This run uses the IHP SG13G2 PDK with a modified .lib file. The gates' delay, capacitance and power values were changed, so the results differ from those of the original IHP SG13G2. The other PDK files (.lef, .gds, wire RC) are unchanged.

<file path="src/rtl/irq_pkg.sv">
// irq_pkg: shared defaults and reset constants for the interrupt pending latch
package irq_pkg;
  localparam int N_DEF = 4;
  localparam int IDX_W_DEF = 2;
  localparam logic [N_DEF-1:0] EDGE_SEL_DEF = 4'b1111;
  localparam logic EN_RST = 1'b0;
  localparam logic PEND_RST = 1'b0;
endpackage

</file>
<file path="src/rtl/irq_chan_cell.sv">
// irq_chan_cell: one channel's edge detect, pending bit and sticky overflow bit
module irq_chan_cell
  import irq_pkg::*;
#(
  parameter logic EDGE = 1'b1
) (
  input  logic clk,
  input  logic rst,
  input  logic req,
  input  logic ack_hit,
  input  logic ovf_clr,
  output logic pending,
  output logic overflow
);
  logic req_q, rise, pend_nxt, ovf_nxt;
  assign rise = req & ~req_q;
  // a same-cycle ack loses to a new rise and also suppresses the overflow it would otherwise cause
  assign pend_nxt = EDGE ? (rise | (pending & ~ack_hit)) : req;
  assign ovf_nxt = (EDGE & rise & pending & ~ack_hit) | (overflow & ~ovf_clr);
  // previous-sample, pending and overflow state
  always_ff @(posedge clk or posedge rst)
    if (rst) begin
      req_q <= 1'b0;
      pending <= PEND_RST;
      overflow <= 1'b0;
    end else begin
      req_q <= req;
      pending <= pend_nxt;
      overflow <= ovf_nxt;
    end
endmodule

</file>
<file path="src/rtl/irq_pending_latch.sv">
// irq_pending_latch: level-held request capture ahead of the priority encoder (optional IRQ_REQ_SYNC_EN input synchronizer)
module irq_pending_latch
  import irq_pkg::*;
#(
  parameter int N = N_DEF,
  parameter int IDX_W = IDX_W_DEF,
  parameter logic [N-1:0] EDGE_SEL = N'(EDGE_SEL_DEF)
) (
  input  logic             clk,
  input  logic             rst,
  input  logic [N-1:0]     req_in,
  input  logic             en_we,
  input  logic [N-1:0]     en_in,
  input  logic             ack_valid,
  input  logic [IDX_W-1:0] ack_idx,
  input  logic             ovf_clr,
  output logic [N-1:0]     pend_out,
  output logic             irq_any,
  output logic [N-1:0]     en_out,
  output logic [N-1:0]     overflow
);
  logic [N-1:0] req_s, pending, en;
`ifdef IRQ_REQ_SYNC_EN
  logic [N-1:0] sync1;
  // two-flop synchronizer so req_in may be asynchronous to clk
  always_ff @(posedge clk or posedge rst)
    if (rst) {req_s, sync1} <= '0;
    else {req_s, sync1} <= {sync1, req_in};
`else
  assign req_s = req_in;
`endif
  // channel-enable register
  always_ff @(posedge clk or posedge rst)
    if (rst) en <= {N{EN_RST}};
    else if (en_we) en <= en_in;
  for (genvar i = 0; i < N; i++) begin : g_chan
    irq_chan_cell #(.EDGE(EDGE_SEL[i])) u_cell (
      .clk(clk),
      .rst(rst),
      .req(req_s[i]),
      .ack_hit(ack_valid && ack_idx == IDX_W'(i)),
      .ovf_clr(ovf_clr),
      .pending(pending[i]),
      .overflow(overflow[i])
    );
  end
  assign pend_out = pending & en;
  assign irq_any = |pend_out;
  assign en_out = en;
endmodule

</file>
<file path="config.mk">
export PLATFORM = ihp-sg13g2
export DESIGN_NAME = irq_pending_latch
export DESIGN_NICKNAME = d
export VERILOG_FILES = /design/src/rtl/irq_pkg.sv /design/src/rtl/irq_chan_cell.sv /design/src/rtl/irq_pending_latch.sv
export SDC_FILE = /design/constraint.sdc
export NUM_CORES = 1
export LEC_CHECK = 0
export BUFFER_PORTS_ARGS = -buffer_cell sg13g2_buf_4
export CORE_AREA = 18 18 81 84
export CTS_BUF_LIST = sg13g2_buf_4
export DETAILED_ROUTE_END_ITERATION = 8
export DIE_AREA = 0 0 99 102
export GPL_ROUTABILITY_DRIVEN = 0
export LIB_FILES = /design/modified/sg13g2_stdcell_typ_1p20V_25C.lib
export PLACE_DENSITY = 0.66
export SETUP_SLACK_MARGIN = 0.5
export SLEW_MARGIN = 25
export SYNTH_ARGS = -nofsm -noshare
export SYNTH_HDL_FRONTEND = slang
export SYNTH_SLANG_ARGS = --single-unit
</file>
<file path="constraint.sdc">
create_clock -name clk -period 0.8 [get_ports clk]
set_input_delay 0.12 -clock clk [delete_from_list [all_inputs] [get_ports clk]]
set_output_delay 0.12 -clock clk [all_outputs]
set_load 0.01 [all_outputs]
</file>
<file path="ihp-sg13g2_excerpts/config.mk">
# From ihp-sg13g2/config.mk (excerpt)
# A value set with ?= is a default, which the design's own settings replace.
export DONT_USE_CELLS += \
sg13g2_lgcp_1 \
sg13g2_sighold \
sg13g2_slgcp_1 \
sg13g2_dfrbp_2
export MIN_ROUTING_LAYER    ?= Metal2
export MAX_ROUTING_LAYER    ?= Metal5
</file>
<file path="ihp-sg13g2_excerpts/tech.lef">
# From ihp-sg13g2/lef/sg13g2_tech.lef (excerpt)
LAYER Metal2
  TYPE ROUTING ;
  DIRECTION VERTICAL ;
  PITCH 0.48 ;
  WIDTH 0.20 ;
END Metal2
LAYER Metal3
  TYPE ROUTING ;
  DIRECTION HORIZONTAL ;
  PITCH 0.42 ;
  WIDTH 0.20 ;
END Metal3
LAYER Metal4
  TYPE ROUTING ;
  DIRECTION VERTICAL ;
  PITCH 0.48 ;
  WIDTH 0.20 ;
END Metal4
LAYER Metal5
  TYPE ROUTING ;
  DIRECTION HORIZONTAL ;
  PITCH 0.42 ;
  WIDTH 0.20 ;
END Metal5
# From ihp-sg13g2/lef/sg13g2_stdcell.lef (excerpt)
SITE CoreSite
  CLASS CORE ;
  SIZE 0.48 BY 3.78 ;
END CoreSite
</file>
<file path="ihp-sg13g2_excerpts/setRC.tcl">
# From ihp-sg13g2/setRC.tcl (excerpt)
# kohm/um and pF/um, for estimates until the routed wires are extracted.
set_layer_rc -layer Metal2 -resistance 2.53519E-03 -capacitance 1.69121E-04
set_layer_rc -layer Metal3 -resistance 1.54329E-03 -capacitance 1.82832E-04
set_layer_rc -layer Metal4 -resistance 6.31424E-04 -capacitance 1.66454E-04
set_layer_rc -layer Metal5 -resistance 6.84051E-04 -capacitance 8.57431E-05
set_wire_rc -signal -resistance 2.07259E-03 -capacitance 1.73072E-04
set_wire_rc -clock -resistance 2.48603E-03 -capacitance 1.44812E-04
</file>
<file path="ihp-sg13g2_excerpts/modified/cells.lib">
/* modified .lib (not the original values) */
/* Excerpt of the modified library that the flow read. It holds, for a selection of cell families,
   the type with the most instances after synthesis (run 1). It also covers part of the worst setup
   path after synthesis (run 1). Some of that path's arcs have their delay table, with only the
   index points near the path's slews and loads. The other tables are samples, cut to their first
   index points. Other cells, attributes and tables are omitted. */
/* /design/modified/sg13g2_stdcell_typ_1p20V_25C.lib (modified) */
library (sg13g2_stdcell_typ_1p20V_25C) {
  delay_model : table_lookup;
  capacitive_load_unit (1,pf);
  leakage_power_unit : "1pW";
  time_unit : "1ns";
  voltage_unit : "1V";
  nom_voltage : 1.2;
  power_lut_template (POWER_7x7ds1) {
    variable_1 : input_transition_time;
    variable_2 : total_output_net_capacitance;
  }
  lu_table_template (TIMING_DELAY_7x7ds1) {
    variable_1 : input_net_transition;
    variable_2 : total_output_net_capacitance;
  }
  power_lut_template (passive_POWER_7x1ds1) {
    variable_1 : input_transition_time;
  }
  cell (sg13g2_and2_1) {
    area : 9.072;
    cell_leakage_power : 97.7031;
    pin (X) {
      direction : "output";
      function : "(A*B)";
      timing () {
        related_pin : "B";
        timing_sense : positive_unate;
        timing_type : combinational;
        cell_fall (TIMING_DELAY_7x7ds1) {
          index_1 ("0.0186, 0.0966, 0.174");
          index_2 ("0.001, 0.0234, 0.039");
          values ( \
            "0.0632881, 0.121504, 0.157609", \
            "0.100287, 0.159668, 0.19592", \
            "0.124488, 0.185257, 0.221633" \
          );
        }
      }
    }
    pin (A) {
      direction : "input";
      capacitance : 0.00221203;
      rise_capacitance : 0.0022136;
      fall_capacitance : 0.00221044;
    }
    pin (B) {
      direction : "input";
      capacitance : 0.00220642;
      rise_capacitance : 0.00225286;
      fall_capacitance : 0.00215998;
    }
  }
  cell (sg13g2_buf_1) {
    area : 7.2576;
    cell_leakage_power : 104.801;
    pin (X) {
      direction : "output";
      function : "A";
      timing () {
        related_pin : "A";
        timing_sense : positive_unate;
        timing_type : combinational;
        cell_rise (TIMING_DELAY_7x7ds1) {
          index_1 ("0.0186, 0.0966");
          index_2 ("0.001, 0.0234");
          values ( \
            "0.054671, 0.126847", \
            "0.0912717, 0.164151" \
          );
        }
      }
    }
    pin (A) {
      direction : "input";
      capacitance : 0.00244446;
      rise_capacitance : 0.00247615;
      fall_capacitance : 0.00241277;
    }
  }
  cell (sg13g2_dfrbpq_1) {
    area : 48.9888;
    cell_leakage_power : 418.623;
    pin (Q) {
      direction : "output";
      function : "IQ";
      timing () {
        related_pin : "CLK";
        timing_sense : non_unate;
        timing_type : rising_edge;
        cell_fall (TIMING_DELAY_7x7ds1) {
          index_1 ("0.0186, 0.0966");
          index_2 ("0.001, 0.0234");
          values ( \
            "0.155828, 0.211209", \
            "0.193813, 0.249322" \
          );
        }
      }
    }
    pin (CLK) {
      direction : "input";
      capacitance : 0.00307434;
      rise_capacitance : 0.00329598;
      fall_capacitance : 0.00281577;
      internal_power () {
        rise_power (passive_POWER_7x1ds1) {
          index_1 ("0.0186, 0.0966, 0.174");
          values ( \
            "0.0201052, 0.0194021, 0.0194502" \
          );
        }
      }
    }
    pin (D) {
      direction : "input";
      capacitance : 0.00157578;
      rise_capacitance : 0.00156458;
      fall_capacitance : 0.00158699;
    }
    pin (RESET_B) {
      direction : "input";
      capacitance : 0.00564619;
      rise_capacitance : 0.00565721;
      fall_capacitance : 0.005637;
    }
    ff (IQ,IQN) {
      clear : "RESET_B'";
      clocked_on : "CLK";
      next_state : "D";
    }
  }
  cell (sg13g2_inv_1) {
    area : 5.4432;
    cell_leakage_power : 46.6224;
    pin (Y) {
      direction : "output";
      function : "!(A)";
      timing () {
        related_pin : "A";
        timing_sense : negative_unate;
        timing_type : combinational;
        cell_rise (TIMING_DELAY_7x7ds1) {
          index_1 ("0.0186, 0.0966, 0.174");
          index_2 ("0.001, 0.0234, 0.039");
          values ( \
            "0.0205647, 0.0848969, 0.128137", \
            "0.0398334, 0.127379, 0.172342", \
            "0.0494593, 0.16103, 0.211237" \
          );
        }
      }
    }
    pin (A) {
      direction : "input";
      capacitance : 0.00312552;
      rise_capacitance : 0.00318193;
      fall_capacitance : 0.00306912;
    }
  }
  cell (sg13g2_mux2_1) {
    area : 18.144;
    cell_leakage_power : 135.486;
    pin (X) {
      direction : "output";
      function : "(!S*A0)+(S*A1)";
      timing () {
        related_pin : "A0";
        timing_sense : positive_unate;
        timing_type : combinational;
        cell_rise (TIMING_DELAY_7x7ds1) {
          index_1 ("0.0186, 0.0966, 0.174");
          index_2 ("0.001, 0.0234");
          values ( \
            "0.0715415, 0.135491", \
            "0.103701, 0.167952", \
            "0.125585, 0.190644" \
          );
        }
      }
    }
    pin (A0) {
      direction : "input";
      capacitance : 0.00261372;
      rise_capacitance : 0.00265363;
      fall_capacitance : 0.0025738;
    }
    pin (A1) {
      direction : "input";
      capacitance : 0.00271153;
      rise_capacitance : 0.00275129;
      fall_capacitance : 0.00267178;
    }
    pin (S) {
      direction : "input";
      capacitance : 0.00474729;
      rise_capacitance : 0.00479079;
      fall_capacitance : 0.00470379;
    }
  }
  cell (sg13g2_nand2b_1) {
    area : 9.072;
    cell_leakage_power : 117.042;
    pin (Y) {
      direction : "output";
      function : "!(!A_N*B)";
      timing () {
        related_pin : "A_N";
        timing_sense : positive_unate;
        timing_type : combinational;
        cell_rise (TIMING_DELAY_7x7ds1) {
          index_1 ("0.0186, 0.0966");
          index_2 ("0.001, 0.0234");
          values ( \
            "0.0531317, 0.119914", \
            "0.0871499, 0.154515" \
          );
        }
      }
      internal_power () {
        related_pin : "B";
        rise_power (POWER_7x7ds1) {
          index_1 ("0.0186, 0.0966");
          index_2 ("0.001, 0.0234, 0.039");
          values ( \
            "0.00236301, 0.00254011, 0.00250981", \
            "0.00219568, 0.00238755, 0.00241549" \
          );
        }
      }
    }
    pin (A_N) {
      direction : "input";
      capacitance : 0.00183859;
      rise_capacitance : 0.00186312;
      fall_capacitance : 0.00181405;
    }
    pin (B) {
      direction : "input";
      capacitance : 0.0024808;
      rise_capacitance : 0.00257784;
      fall_capacitance : 0.00238377;
    }
  }
  cell (sg13g2_o21ai_1) {
    area : 9.072;
    cell_leakage_power : 83.5824;
    pin (Y) {
      direction : "output";
      function : "!((A1+A2)*B1)";
      timing () {
        related_pin : "A1";
        timing_sense : negative_unate;
        timing_type : combinational;
        cell_rise (TIMING_DELAY_7x7ds1) {
          index_1 ("0.0186, 0.0966, 0.174");
          index_2 ("0.001, 0.0234");
          values ( \
            "0.0487943, 0.163248", \
            "0.0696043, 0.186903", \
            "0.0831353, 0.207148" \
          );
        }
      }
      internal_power () {
        related_pin : "B1";
        rise_power (POWER_7x7ds1) {
          index_1 ("0.0186, 0.0966, 0.174");
          index_2 ("0.001, 0.0234");
          values ( \
            "0.00264099, 0.00344187", \
            "0.00240182, 0.0030738", \
            "0.00263305, 0.00284822" \
          );
        }
      }
    }
    pin (A1) {
      direction : "input";
      capacitance : 0.00387728;
      rise_capacitance : 0.00398381;
      fall_capacitance : 0.00377076;
    }
    pin (A2) {
      direction : "input";
      capacitance : 0.00384169;
      rise_capacitance : 0.00405667;
      fall_capacitance : 0.00362671;
    }
    pin (B1) {
      direction : "input";
      capacitance : 0.00369107;
      rise_capacitance : 0.00379456;
      fall_capacitance : 0.00358759;
    }
  }
  cell (sg13g2_or4_1) {
    area : 14.5152;
    cell_leakage_power : 98.0461;
    pin (X) {
      direction : "output";
      function : "(A+B+C+D)";
      timing () {
        related_pin : "A";
        timing_sense : positive_unate;
        timing_type : combinational;
        cell_fall (TIMING_DELAY_7x7ds1) {
          index_1 ("0.0186, 0.0966, 0.174");
          index_2 ("0.001, 0.0234");
          values ( \
            "0.182598, 0.267826", \
            "0.20826, 0.293467", \
            "0.226771, 0.312592" \
          );
        }
      }
    }
    pin (A) {
      direction : "input";
      capacitance : 0.00238082;
      rise_capacitance : 0.00239294;
      fall_capacitance : 0.00236871;
    }
    pin (B) {
      direction : "input";
      capacitance : 0.00229738;
      rise_capacitance : 0.00232967;
      fall_capacitance : 0.0022651;
    }
    pin (C) {
      direction : "input";
      capacitance : 0.00226724;
      rise_capacitance : 0.00231414;
      fall_capacitance : 0.00222035;
    }
    pin (D) {
      direction : "input";
      capacitance : 0.00219171;
      rise_capacitance : 0.00228764;
      fall_capacitance : 0.00209577;
    }
  }
}
</file>
(results with the modified .lib)
# Word-level counts from Yosys, hierarchy flattened
# Index checks and enable logic that the tools add are counted.
# W data, S select, Z words.
dict set report word_totals {
  wordCells 60
  ff_bits 16
}
dict set report classes {
  bitwise_logic 38
  reduce_logical 6
  eq_ne 3
}
# cell n
set ops {}
lappend ops {{$and A1 B1 Y1} 20}
lappend ops {{$not A1 Y1} 9}
lappend ops {{$or A1 B1 Y1} 8}
lappend ops {{$and A4 B4 Y4} 1}
lappend ops {{$eq A2 B2 Y1 const B} 2}
lappend ops {{$logic_and A1 B1 Y1} 4}
lappend ops {{$reduce_or A4 Y1} 1}
lappend ops {{$eq A2 B1 Y1 const B} 1}
lappend ops {{$logic_not A2 Y1} 1}

# Logic depth before layout (Yosys ltp)
# Gate-level depths: netlist (run 1).
dict set report logic_depth {
  ltp_word 5
  mapped_depth 3
  ltp_nobuf 3
}

# Modules after synthesis
# Synthesis (run 1) repeated with hierarchy kept, for this count alone.
dict set report unflattened {
  cells_unflattened 56
  hier_area_um2 1163.0
}
# module area_each_um2 cells_each instances
set by_module_without_submodules {}
lappend by_module_without_submodules {irq_chan_cell 196.0 9 4}
lappend by_module_without_submodules {irq_pending_latch 379.2 20 1}

# Worst setup path after synthesis (run 1)
# OpenSTA, ideal clock, no wires.
dict set report synth_timing {
  kind {register -> output}
  startpoint {register en[2] (netlist: en_out[2])}
  endpoint {output irq_any}
  t_required_ns 0.680
  n_path_buf 0
  path_stages_with_launch 3
  t_arrival_ns 0.518
  path_slack_ns 0.162
  path_cell_list {dfrbpq_1 -> and2_1 -> or4_1}
}
dict set report synth_between {
  elab_chain_len 2
}
# element line_no
set synth_lines {}
lappend synth_lines {{from (decl)} irq_pending_latch.sv:22} ;# logic [N-1:0] req_s, pending, en;
lappend synth_lines {{from (signal assigned)} irq_pending_latch.sv:34} ;# if (rst) en <= {N{EN_RST}};
lappend synth_lines {{from (signal assigned)} irq_pending_latch.sv:35} ;# else if (en_we) en <= en_in;
lappend synth_lines {{$and A4 B4 Y4} irq_pending_latch.sv:47} ;# assign pend_out = pending & en;
lappend synth_lines {{via pend_out[2]} irq_pending_latch.sv:17} ;# output logic [N-1:0] pend_out,
lappend synth_lines {{$reduce_or A4 Y1} irq_pending_latch.sv:48} ;# assign irq_any = |pend_out;
lappend synth_lines {{to (decl)} irq_pending_latch.sv:18} ;# output logic irq_any,
# The timed path passes the listed nets, and every way through them passes these cells.

# Final worst setup path (run 1)
dict set report layout_timing {
  startpoint {register en[3] (netlist: en_out[3])}
  endpoint {output irq_any}
}
dict set report layout_between {
  elab_chain_len 2
}
# element line_no
set layout_lines {}
lappend layout_lines {{$and A4 B4 Y4} irq_pending_latch.sv:47}
lappend layout_lines {{$reduce_or A4 Y1} irq_pending_latch.sv:48}
# Every way passes these cells.

# Use of the excerpt's cells after synthesis (run 1)
# cell_type n total_area_um2
set synth_cell_usage {}
lappend synth_cell_usage {dfrbpq_1 16 783.8}
lappend synth_cell_usage {nand2b_1 9 81.6}
lappend synth_cell_usage {o21ai_1 8 72.6}
lappend synth_cell_usage {and2_1 4 36.3}
lappend synth_cell_usage {buf_1 4 29.0}
lappend synth_cell_usage {mux2_1 3 54.4}
lappend synth_cell_usage {inv_1 2 10.9}
lappend synth_cell_usage {or4_1 1 14.5}
lappend synth_cell_usage {{types not in the excerpt (2)} 6 56.2}
lappend synth_cell_usage {total 53 1139.4}

# Slew, load and delay along the worst setup path after synthesis (run 1)
# OpenSTA, ideal clock, no wires.
dict set report synth_launch {
  kind {register -> output}
  launch_clock_arrival_ns 0.0000
}
# cell_type arc edges input_slew_ns fanout load_cap_pF arc_delay_ns
set synth_arcs {}
lappend synth_arcs {dfrbpq_1 CLK->Q rise->fall 0.0000 3 0.0147 0.1807}
lappend synth_arcs {and2_1 B->X fall->fall 0.0544 2 0.0124 0.1101}
lappend synth_arcs {or4_1 A->X fall->fall 0.0504 1 0.0100 0.2273}
dict set report synth_path_end {
  t_arrival_ns 0.5181
  t_required_ns 0.6800
  path_slack_ns 0.1619
}

(results with the modified .lib)
==> results.yml, run 1 <==
run_status:
  status: "finished with violations"
  violations: "negative setup slack"
grt:
  grt_max_degree: 9
  grt_usage: 0.0393
  antenna_found_initial: 0
  grt_first_pass_wirelength_um: 3900
  first_global_vias: 524
  grt-ovfl-total: 0
place:
  numPortBuffers: 27
  place_ws_ns: 0.122
  place_inst: 78
  place_hpwl_um: 1860
setup_path:
  critPathSlowestCell: "or4_1"
  r2r_start: "g_chan[0].u_cell.pending$_DFF_PP0_"
  cpPeakStageDelay_ns: 0.22
  cp.required_ns: 0.68
  path_buf_inv: 1
  cp_top_family: "simple AND/OR/NAND/NOR gates"
  ff2ff_setup_slack_ns: 0.25
  cp_cell_sequence: "and2_1 > or4_1 > buf_4"
  start_kind: "flip-flop"
  crit_type: "reg2out"
  crit_start: "en_out[3]$_DFFE_PP0P_"
  rr_worst_depth: 4
  rr_endpoint: "g_chan[0].u_cell.overflow$_DFF_PP0_"
  crit_fanout: 2
  crit_path_end_kind: "output pin"
  cp.arrival_ns: 0.80
yosys:
  synth_top_area_frac: 0.688
  syn_inst: 53
  yosys.area.top_type: "dfrbpq_1"
  synth-seq-area-share: 0.688
  syn_area_per_cell_sq_um: 21.5
  synth.net_count: 68
  postSynthRegisterBits: 16
  ys_types: 10
  netlist_area_sq_um: 1140
  synthTopCellsByArea: "dfrbpq_1 (69%), nand2b_1 (7.2%), o21ai_1 (6.4%), mux2_1 (4.8%), and2_1 (3.2%)"
  synth_warnings: 1
clocking:
  clockBufferDepth: 2
  cts_sinks: 16
  cts_tree: "done"
  h-tree-depth: 2
  insertion_delay_ns: 0.20
  path_clk_slew_ns: 0.04
  cts_buffers: 5
  cts-root-buf: "buf_4"
  hold_buffers: 0
layout:
  instances_no_fill: 99
  drive_gt1_frac: 0.525
  post-route-util: 0.465
  fin_nets: 114
  antenna_cells: 0
  layout_commonest_cell: "buf_4"
  area_growth_pct: 63.7
  fillCellCount: 232
  mostFrequentLayoutCells: "buf_4 (24), buf_8 (11), dfrbpq_2 (10), buf_1 (10), nand2b_1 (9)"
sta:
  min_period_ns: 0.925
  fin_crit_sh: 1.16
  fin_worst_skew_ns: 0.00279
  drv_fanout: 0
  slew_viol_final: 0
  max_freq_mhz: 1080
  relSlewSlack: 0.960
  setup_viol: 1
  finalHoldViolations: 0
  worst_slew_pin_slew_ns: 0.100
  rsz0062_at_grt: "yes"
  fin_ws_ns: -0.125
routing:
  route.detailed.drc: 0
  drt_iter0_markers: 46
  drtPass1Iterations: 4
  wl_metal4_um: 84
  wl_metal3_um: 909
  vias_per_cell: 5.07
  route.antenna.remaining_nets: 0
  routedWlPerCell_um: 26.4
  drt-metal2-wl_um: 1620
  drt_wl_total_um: 2620
  num_vias: 502
pwr:
  power_leakage_nw: 91.9
  peakVddDrop_v: 0.00755
  powerDensity_nw_per_um2: 1630
floorplanning:
  io_pins: 28
  die_area_sq_um: 10100
  nWellTaps: 0
  die_y_um: 102
  std_cell_rows: 17
  die_x_um: 99
  start_util: 0.284
  core-area_sq_um: 4010
min_path:
  hp-class: "in2reg"
  whs_endpoint: "g_chan[2].u_cell.req_q$_DFF_PP0_"
  worstHoldPathCells: 1
  hp-start: "req_in[2]"
job:
  maxCapViolCount: 0
==> cells in the mapped netlist <==
master and n:
nand2_1 5, inv_1 2, mux2_1 3, or4_1 1
nand2b_1 9, and2_1 4, buf_1 4, o21ai_1 8
mux2_2 1, dfrbpq_1 16
==> kinds of logic after synthesis <==
group | synth area share
compound gates | 0.0637
buf+inv | 0.0350
flops | 0.688
mux | 0.0653
simple gates | 0.148
==> sequential cells by signal, indices dropped and copies added, names as in the netlist <==
register                count
en_out                      4
g_chan.u_cell.pending       4
g_chan.u_cell.overflow      4
g_chan.u_cell.req_q         4
==> through the flow <==
stage / hold WS [ns] / total power, W / TNS [ns] / area, sq um
after floorplan: 0.153 / 0.00225 / 0 / 1170
after global placement: 0.223 / 0.00241 / 0 / 1540
after detailed placement: 0.223 / 0.00241 / 0 / 1540
after CTS: 0.00134 / 0.00299 / -0.0958 / 1770
after global routing: -0.0159 / 0.00313 / -0.210 / 1870
final: 0.00744 / 0.00304 / -0.125 / 1870
==> cell type report <==
| type | count | area (sq um) | share of cell area |
|---|---|---|---|
| Sequential cell | 16 | 802 | 0.430 |
| Timing Repair Buffer | 43 | 635 | 0.340 |
| Multi-Input combinational cell | 31 | 321 | 0.172 |
| Clock buffer | 5 | 72.6 | 0.0389 |
| Inverter | 2 | 23.6 | 0.0126 |
| Clock inverter | 2 | 10.9 | 0.00584 |
==> routing by layer <==
| metal | track usage | part of all wire | vias to the layer above |
|---|---|---|---|
| Metal5 | 0 | 0 | - |
| Metal4 | 0 | 0.032 | 0 |
| Metal3 | 0.0520 | 0.35 | 15 |
| Metal2 | 0.111 | 0.62 | 209 |
| Metal1 | - | - | 278 |
==> how the worst max path moves through the flow <==
stage,to,depth (start not counted)
floorplan,irq_any,2
global placement,irq_any,3
detailed placement,irq_any,3
CTS,irq_any,3
global route,irq_any,3
finish,irq_any,3
==> power breakdown <==
part	internal (W)	switching, W	total, W
Sequential	0.00211	0.0000275	0.00213
Combinational	0.000286	0.000119	0.000405
Clock	0.000296	0.000201	0.000497
==> repair_timing <==
item / CTS / global route
resized for setup: 15 / 9
endpoints found under the setup margin: 35 / 25
setup buffers: 9 / 5
pin swaps: 7 / 3
hold endpoints to repair: 0 / 4
Power figures use the tool's default switching activity.
==> run 2: changes to the inputs <==
--- a/config.mk
+++ b/config.mk
@@ -13,6 +13,7 @@
 export GPL_ROUTABILITY_DRIVEN = 0
 export LIB_FILES = /design/modified/sg13g2_stdcell_typ_1p20V_25C.lib
 export PLACE_DENSITY = 0.66
+export REMOVE_ABC_BUFFERS = 1
 export SETUP_SLACK_MARGIN = 0.5
 export SLEW_MARGIN = 25
 export SYNTH_ARGS = -nofsm -noshare
(results with the modified .lib)
==> run 2 against run 1 <==
Against the previous run: the flow still finishes with violations (negative setup slack); largest power group unchanged; sequential cell count unchanged; final cell count rose by 3.0%; sequential share of layout area decreased by 0.84 points; highest routed layer unchanged.
==> results.yml, run 2 (synthesis results as in run 1) <==
run_status:
  status: "finished with violations"
  violations: "negative setup slack"
routing:
  route.antenna.remaining_nets: 0
  vias_per_cell: 5.15
  route.detailed.drc: 0
  drtPass1Iterations: 2
  num_vias: 525
  drt_wl_total_um: 2620
  drt_iter0_markers: 34
  routedWlPerCell_um: 25.6
clocking:
  cts_sinks: 16
  insertion_delay_ns: 0.21
  cts_buffers: 5
  path_clk_slew_ns: 0.04
  cts_tree: "done"
  clockBufferDepth: 2
  h-tree-depth: 2
  cts-root-buf: "buf_4"
  hold_buffers: 0
setup_path:
  crit_fanout: 2
  crit_type: "reg2out"
  cp.required_ns: 0.68
  crit_start: "g_chan[0].u_cell.pending$_DFF_PP0_"
  r2r_start: "en_out[2]$_DFFE_PP0P_"
  crit_path_end_kind: "output pin"
  cpPeakStageDelay_ns: 0.20
  start_kind: "flip-flop"
  critPathSlowestCell: "or4_1"
  cp_top_family: "simple AND/OR/NAND/NOR gates"
  cp_cell_sequence: "and2_1 > or4_1 > buf_4"
  cp.arrival_ns: 0.77
  path_buf_inv: 1
layout:
  layout_commonest_cell: "buf_4"
  seqCellArea_sq_um: 800
  fillCellCount: 243
  mostFrequentLayoutCells: "buf_4 (22), buf_1 (14), buf_8 (13)"
  area_growth_pct: 66.6
  final_cell_area_sq_um: 1900
  multi_input_area_sq_um: 318
  drive_gt1_frac: 0.500
  antenna_cells: 0
  fin_nets: 119
sta:
  rsz0062_at_grt: "yes"
  fin_crit_sh: 1.12
  fin_ws_ns: -0.0940
  relSlewSlack: 0.963
  hold_slack_ns: 0.00598
  slew_viol_final: 0
  finalHoldViolations: 0
  min_period_ns: 0.894
  setup_viol: 3
  fin_worst_skew_ns: 0.00329
  max_freq_mhz: 1120
  worst_slew_pin_slew_ns: 0.0919
  drv_fanout: 0
pwr:
  peakVddDrop_v: 0.0119
  internal_power_w: 0.00269
  power_leakage_nw: 90.3
  p_switching_w: 0.000349
  p_comb_frac: 0.140
  clkPwrFrac: 0.159
  swShare: 0.115
  powerDensity_nw_per_um2: 1600
  seq_power_share: 0.701
place:
  post_dp_cell_area_sq_um: 1520
  numPortBuffers: 27
  place_hpwl_um: 1870
grt:
  antenna_found_initial: 0
  grt_usage: 0.0384
  grt_max_degree: 9
  first_global_vias: 566
  grt_first_pass_wirelength_um: 3910
  grt-ovfl-total: 0
job:
  maxCapViolCount: 0
floorplanning:
  die_area_sq_um: 10100
  io_pins: 28
  std_cell_rows: 17
  start_util: 0.284
  nWellTaps: 0
  die_y_um: 102
  die_x_um: 99
  core-area_sq_um: 4010
min_path:
  hp-start: "req_in[2]"
  hp-class: "in2reg"
==> run 2: power groups by stage <==
stage / logic, W / registers (W) / clock network [W]
2_1_floorplan: 0.0000917 / 0.00212 / 0
3_3_place_gp: 0.000271 / 0.00212 / 0
3_5_place_dp: 0.000274 / 0.00212 / 0
4_1_cts: 0.000385 / 0.00213 / 0.000487
5_1_grt: 0.000454 / 0.00213 / 0.000526
6_report: 0.000424 / 0.00213 / 0.000484
==> run 2: final timing paths <==
| path | depth (start not counted) | to | slack, ns |
|---|---|---|---|
| worst max-delay path | 3 | irq_any | -0.09 |
| worst min register to register | 2 | g_chan[3].u_cell.overflow$_DFF_PP0_ | 0.31 |
| max in group asynchronous | 3 | g_chan[2].u_cell.pending$_DFF_PP0_ | 0.53 |
| min in group asynchronous | 2 | g_chan[3].u_cell.overflow$_DFF_PP0_ | 0.14 |
| worst max register to register | 4 | en_out[2]$_DFFE_PP0P_ | 0.14 |
| worst min-delay path | 1 | g_chan[2].u_cell.req_q$_DFF_PP0_ | 0.006 |
==> run 2: per-layer routing <==
layer	GRT usage	routed length [um]	up-vias
Metal5	0	0	-
Metal4	0	6	0
Metal3	0.0643	1200	2
Metal2	0.0917	1410	239
Metal1	-	-	284
==> run 2: stage by stage <==
step | setup WS, ns | instances | total power (W) | TNS [ns] | util
4_1_cts | -0.0929 | 94 | 0.00300 | -0.113 | 0.452
5_1_grt | -0.133 | 102 | 0.00311 | -0.330 | 0.473
3_5_place_dp | 0.106 | 78 | 0.00240 | 0 | 0.379
6_report | -0.0940 | 102 | 0.00304 | -0.165 | 0.473
2_1_floorplan | 0.162 | 49 | 0.00221 | 0 | -
3_3_place_gp | 0.122 | 78 | 0.00239 | 0 | 0.379
==> run 2: layout make-up <==
class | instances | share of cell area
Multi-Input combinational cell | 31 | 0.167
Inverter | 2 | 0.00860
Clock buffer | 5 | 0.0382
Timing Repair Buffer | 48 | 0.364
Sequential cell | 16 | 0.422
==> run 2: timing repair <==
action	CTS	global route
setup endpoints to repair	38	25
hold endpoints to repair	0	4
gates resized for setup	28	5
setup buffers	11	8
pin swaps	6	1
==> run 3: changes to the inputs <==
--- a/config.mk
+++ b/config.mk
@@ -5,14 +5,15 @@
 export SDC_FILE = /design/constraint.sdc
 export NUM_CORES = 1
 export LEC_CHECK = 0
-export BUFFER_PORTS_ARGS = -buffer_cell sg13g2_buf_4
+export ABC_CLOCK_PERIOD_IN_PS = 800
 export CORE_AREA = 18 18 81 84
 export CTS_BUF_LIST = sg13g2_buf_4
 export DETAILED_ROUTE_END_ITERATION = 8
 export DIE_AREA = 0 0 99 102
+export DONT_BUFFER_PORTS = 1
 export GPL_ROUTABILITY_DRIVEN = 0
 export LIB_FILES = /design/modified/sg13g2_stdcell_typ_1p20V_25C.lib
-export PLACE_DENSITY = 0.66
+export PLACE_DENSITY = 0.57
 export REMOVE_ABC_BUFFERS = 1
 export SETUP_SLACK_MARGIN = 0.5
 export SLEW_MARGIN = 25
(results with the modified .lib)
==> run 3 against run 2 <==
Against the previous run: core utilization down 16 points; maximum frequency up 4.8%; sequential power about the same; clock-buffer cell count unchanged; the flow finishes with violations (negative hold slack, negative setup slack); largest power group unchanged.
==> results.yml, run 3 (synthesis results as in run 1) <==
floorplanning:
  nWellTaps: 0
  die_x_um: 99
  start_util: 0.284
  core-area_sq_um: 4010
  std_cell_rows: 17
  die_area_sq_um: 10100
  io_pins: 28
  die_y_um: 102
sta:
  min_period_ns: 0.853
  rsz0062_at_grt: "yes"
  fin_worst_skew_ns: 0.00111
  fin_crit_sh: 1.07
  hold_slack_ns: -0.0545
  finalHoldViolations: 4
  drv_fanout: 0
  setup_viol: 1
  max_freq_mhz: 1170
  relSlewSlack: 0.962
  worst_slew_pin_slew_ns: 0.0961
  slew_viol_final: 0
  fin_ws_ns: -0.0531
routing:
  drtPass1Iterations: 2
  route.detailed.drc: 0
  wl_metal4_um: 0
  drt_iter0_markers: 23
  drt_wl_total_um: 1970
  num_vias: 381
  route.antenna.remaining_nets: 0
  vias_per_cell: 6.35
  drt-metal2-wl_um: 939
  routedWlPerCell_um: 32.8
  wl_metal3_um: 1030
min_path:
  hp-start: "req_in[1]"
  hp-class: "in2reg"
  worstHoldPathCells: 0
  whs_endpoint: "g_chan[1].u_cell.req_q$_DFF_PP0_"
pwr:
  powerDensity_nw_per_um2: 2150
  power_leakage_nw: 99.4
  peakVddDrop_v: 0.0145
setup_path:
  start_kind: "flip-flop"
  ff2ff_setup_slack_ns: 0.29
  crit_type: "reg2out"
  crit_path_end_kind: "output pin"
  crit_fanout: 3
  r2r_start: "en_out[2]$_DFFE_PP0P_"
  rr_endpoint: "en_out[2]$_DFFE_PP0P_"
  rr_worst_depth: 2
  cp.required_ns: 0.68
  cp.arrival_ns: 0.73
layout:
  fin_nets: 77
  area_growth_pct: 11.3
  mostFrequentLayoutCells: "nand2b_1 (9), o21ai_1 (8), dfrbpq_1 (8), dfrbpq_2 (8), buf_4 (7)"
  layout_commonest_cell: "nand2b_1"
  drive_gt1_frac: 0.383
  instances_no_fill: 60
  antenna_cells: 0
  final_cell_area_sq_um: 1270
  fillCellCount: 263
place:
  place_inst: 53
  post_dp_cell_area_sq_um: 1140
  numPortBuffers: 0
  place_hpwl_um: 1610
clocking:
  cts_tree: "done"
  cts_sinks: 16
  cts-root-buf: "buf_4"
  insertion_delay_ns: 0.20
  cts_buffers: 5
  clockBufferDepth: 2
  h-tree-depth: 2
  path_clk_slew_ns: 0.04
grt:
  grt_max_degree: 9
  grt-ovfl-total: 0
  first_global_vias: 434
  grt_first_pass_wirelength_um: 3120
  antenna_found_initial: 0
  grt_usage: 0.0319
run_status:
  status: "finished with violations"
  violations: "negative hold slack, negative setup slack"
job:
  maxCapViolCount: 0
-- run 3: report_power, final --
| group | switching (W) | internal, W |
|---|---|---|
| logic | 0.0000626 | 0.0000762 |
| registers | 0.0000312 | 0.00210 |
| clock network | 0.000174 | 0.000283 |
-- run 3: timing repair --
item,CTS,global route
pin swaps,7,4
gates resized for setup,14,3
setup buffers,2,0
hold endpoints to repair,4,4
endpoints found under the setup margin,33,27
cloned,0,0
-- run 3: area by class of cell --
| type | count | area (sq um) | area share |
|---|---|---|---|
| Timing Repair Buffer | 6 | 63.5 | 0.0501 |
| Clock buffer | 5 | 72.6 | 0.0572 |
| Inverter | 2 | 10.9 | 0.00858 |
| Sequential cell | 16 | 798 | 0.629 |
| Multi-Input combinational cell | 31 | 323 | 0.255 |
-- run 3: worst max-delay path: stages (launching register included) --
cell and delay (ns):
dfrbpq_2 0.20, and2_2 0.11, or4_1 0.22
-- run 3: how the worst max path moves through the flow --
stage | start | endpoint | slack [ns] | cells after the start
global route | en_out[1]$_DFFE_PP0P_ | irq_any | -0.09 | 2
detailed placement | en_out[1]$_DFFE_PP0P_ | irq_any | 0.12 | 2
floorplan | en_out[2]$_DFFE_PP0P_ | irq_any | 0.16 | 2
global placement | en_out[1]$_DFFE_PP0P_ | irq_any | 0.13 | 2
finish | en_out[1]$_DFFE_PP0P_ | irq_any | -0.05 | 2
CTS | en_out[1]$_DFFE_PP0P_ | irq_any | -0.06 | 2
-- run 3: routing by layer --
layer	share of wire	global-route usage	vias up
Metal2	0.48	0.0766	183
Metal1	-	-	198
Metal4	0	0	0
Metal3	0.52	0.0531	0
Metal5	0	0	-
-- run 3: per-stage QoR --
step                hold slack (ns)  power, W  setup TNS (ns)  utilization  setup slack (ns)
finish                      -0.0545   0.00273         -0.0531        0.316           -0.0531
detailed placement            0.153   0.00225               0        0.285             0.125
CTS                         -0.0588   0.00274         -0.0598        0.314           -0.0598
global route                -0.0770   0.00280         -0.0856        0.316           -0.0856
global placement              0.153   0.00225               0        0.285             0.133
floorplan                     0.153   0.00221               0            -             0.162
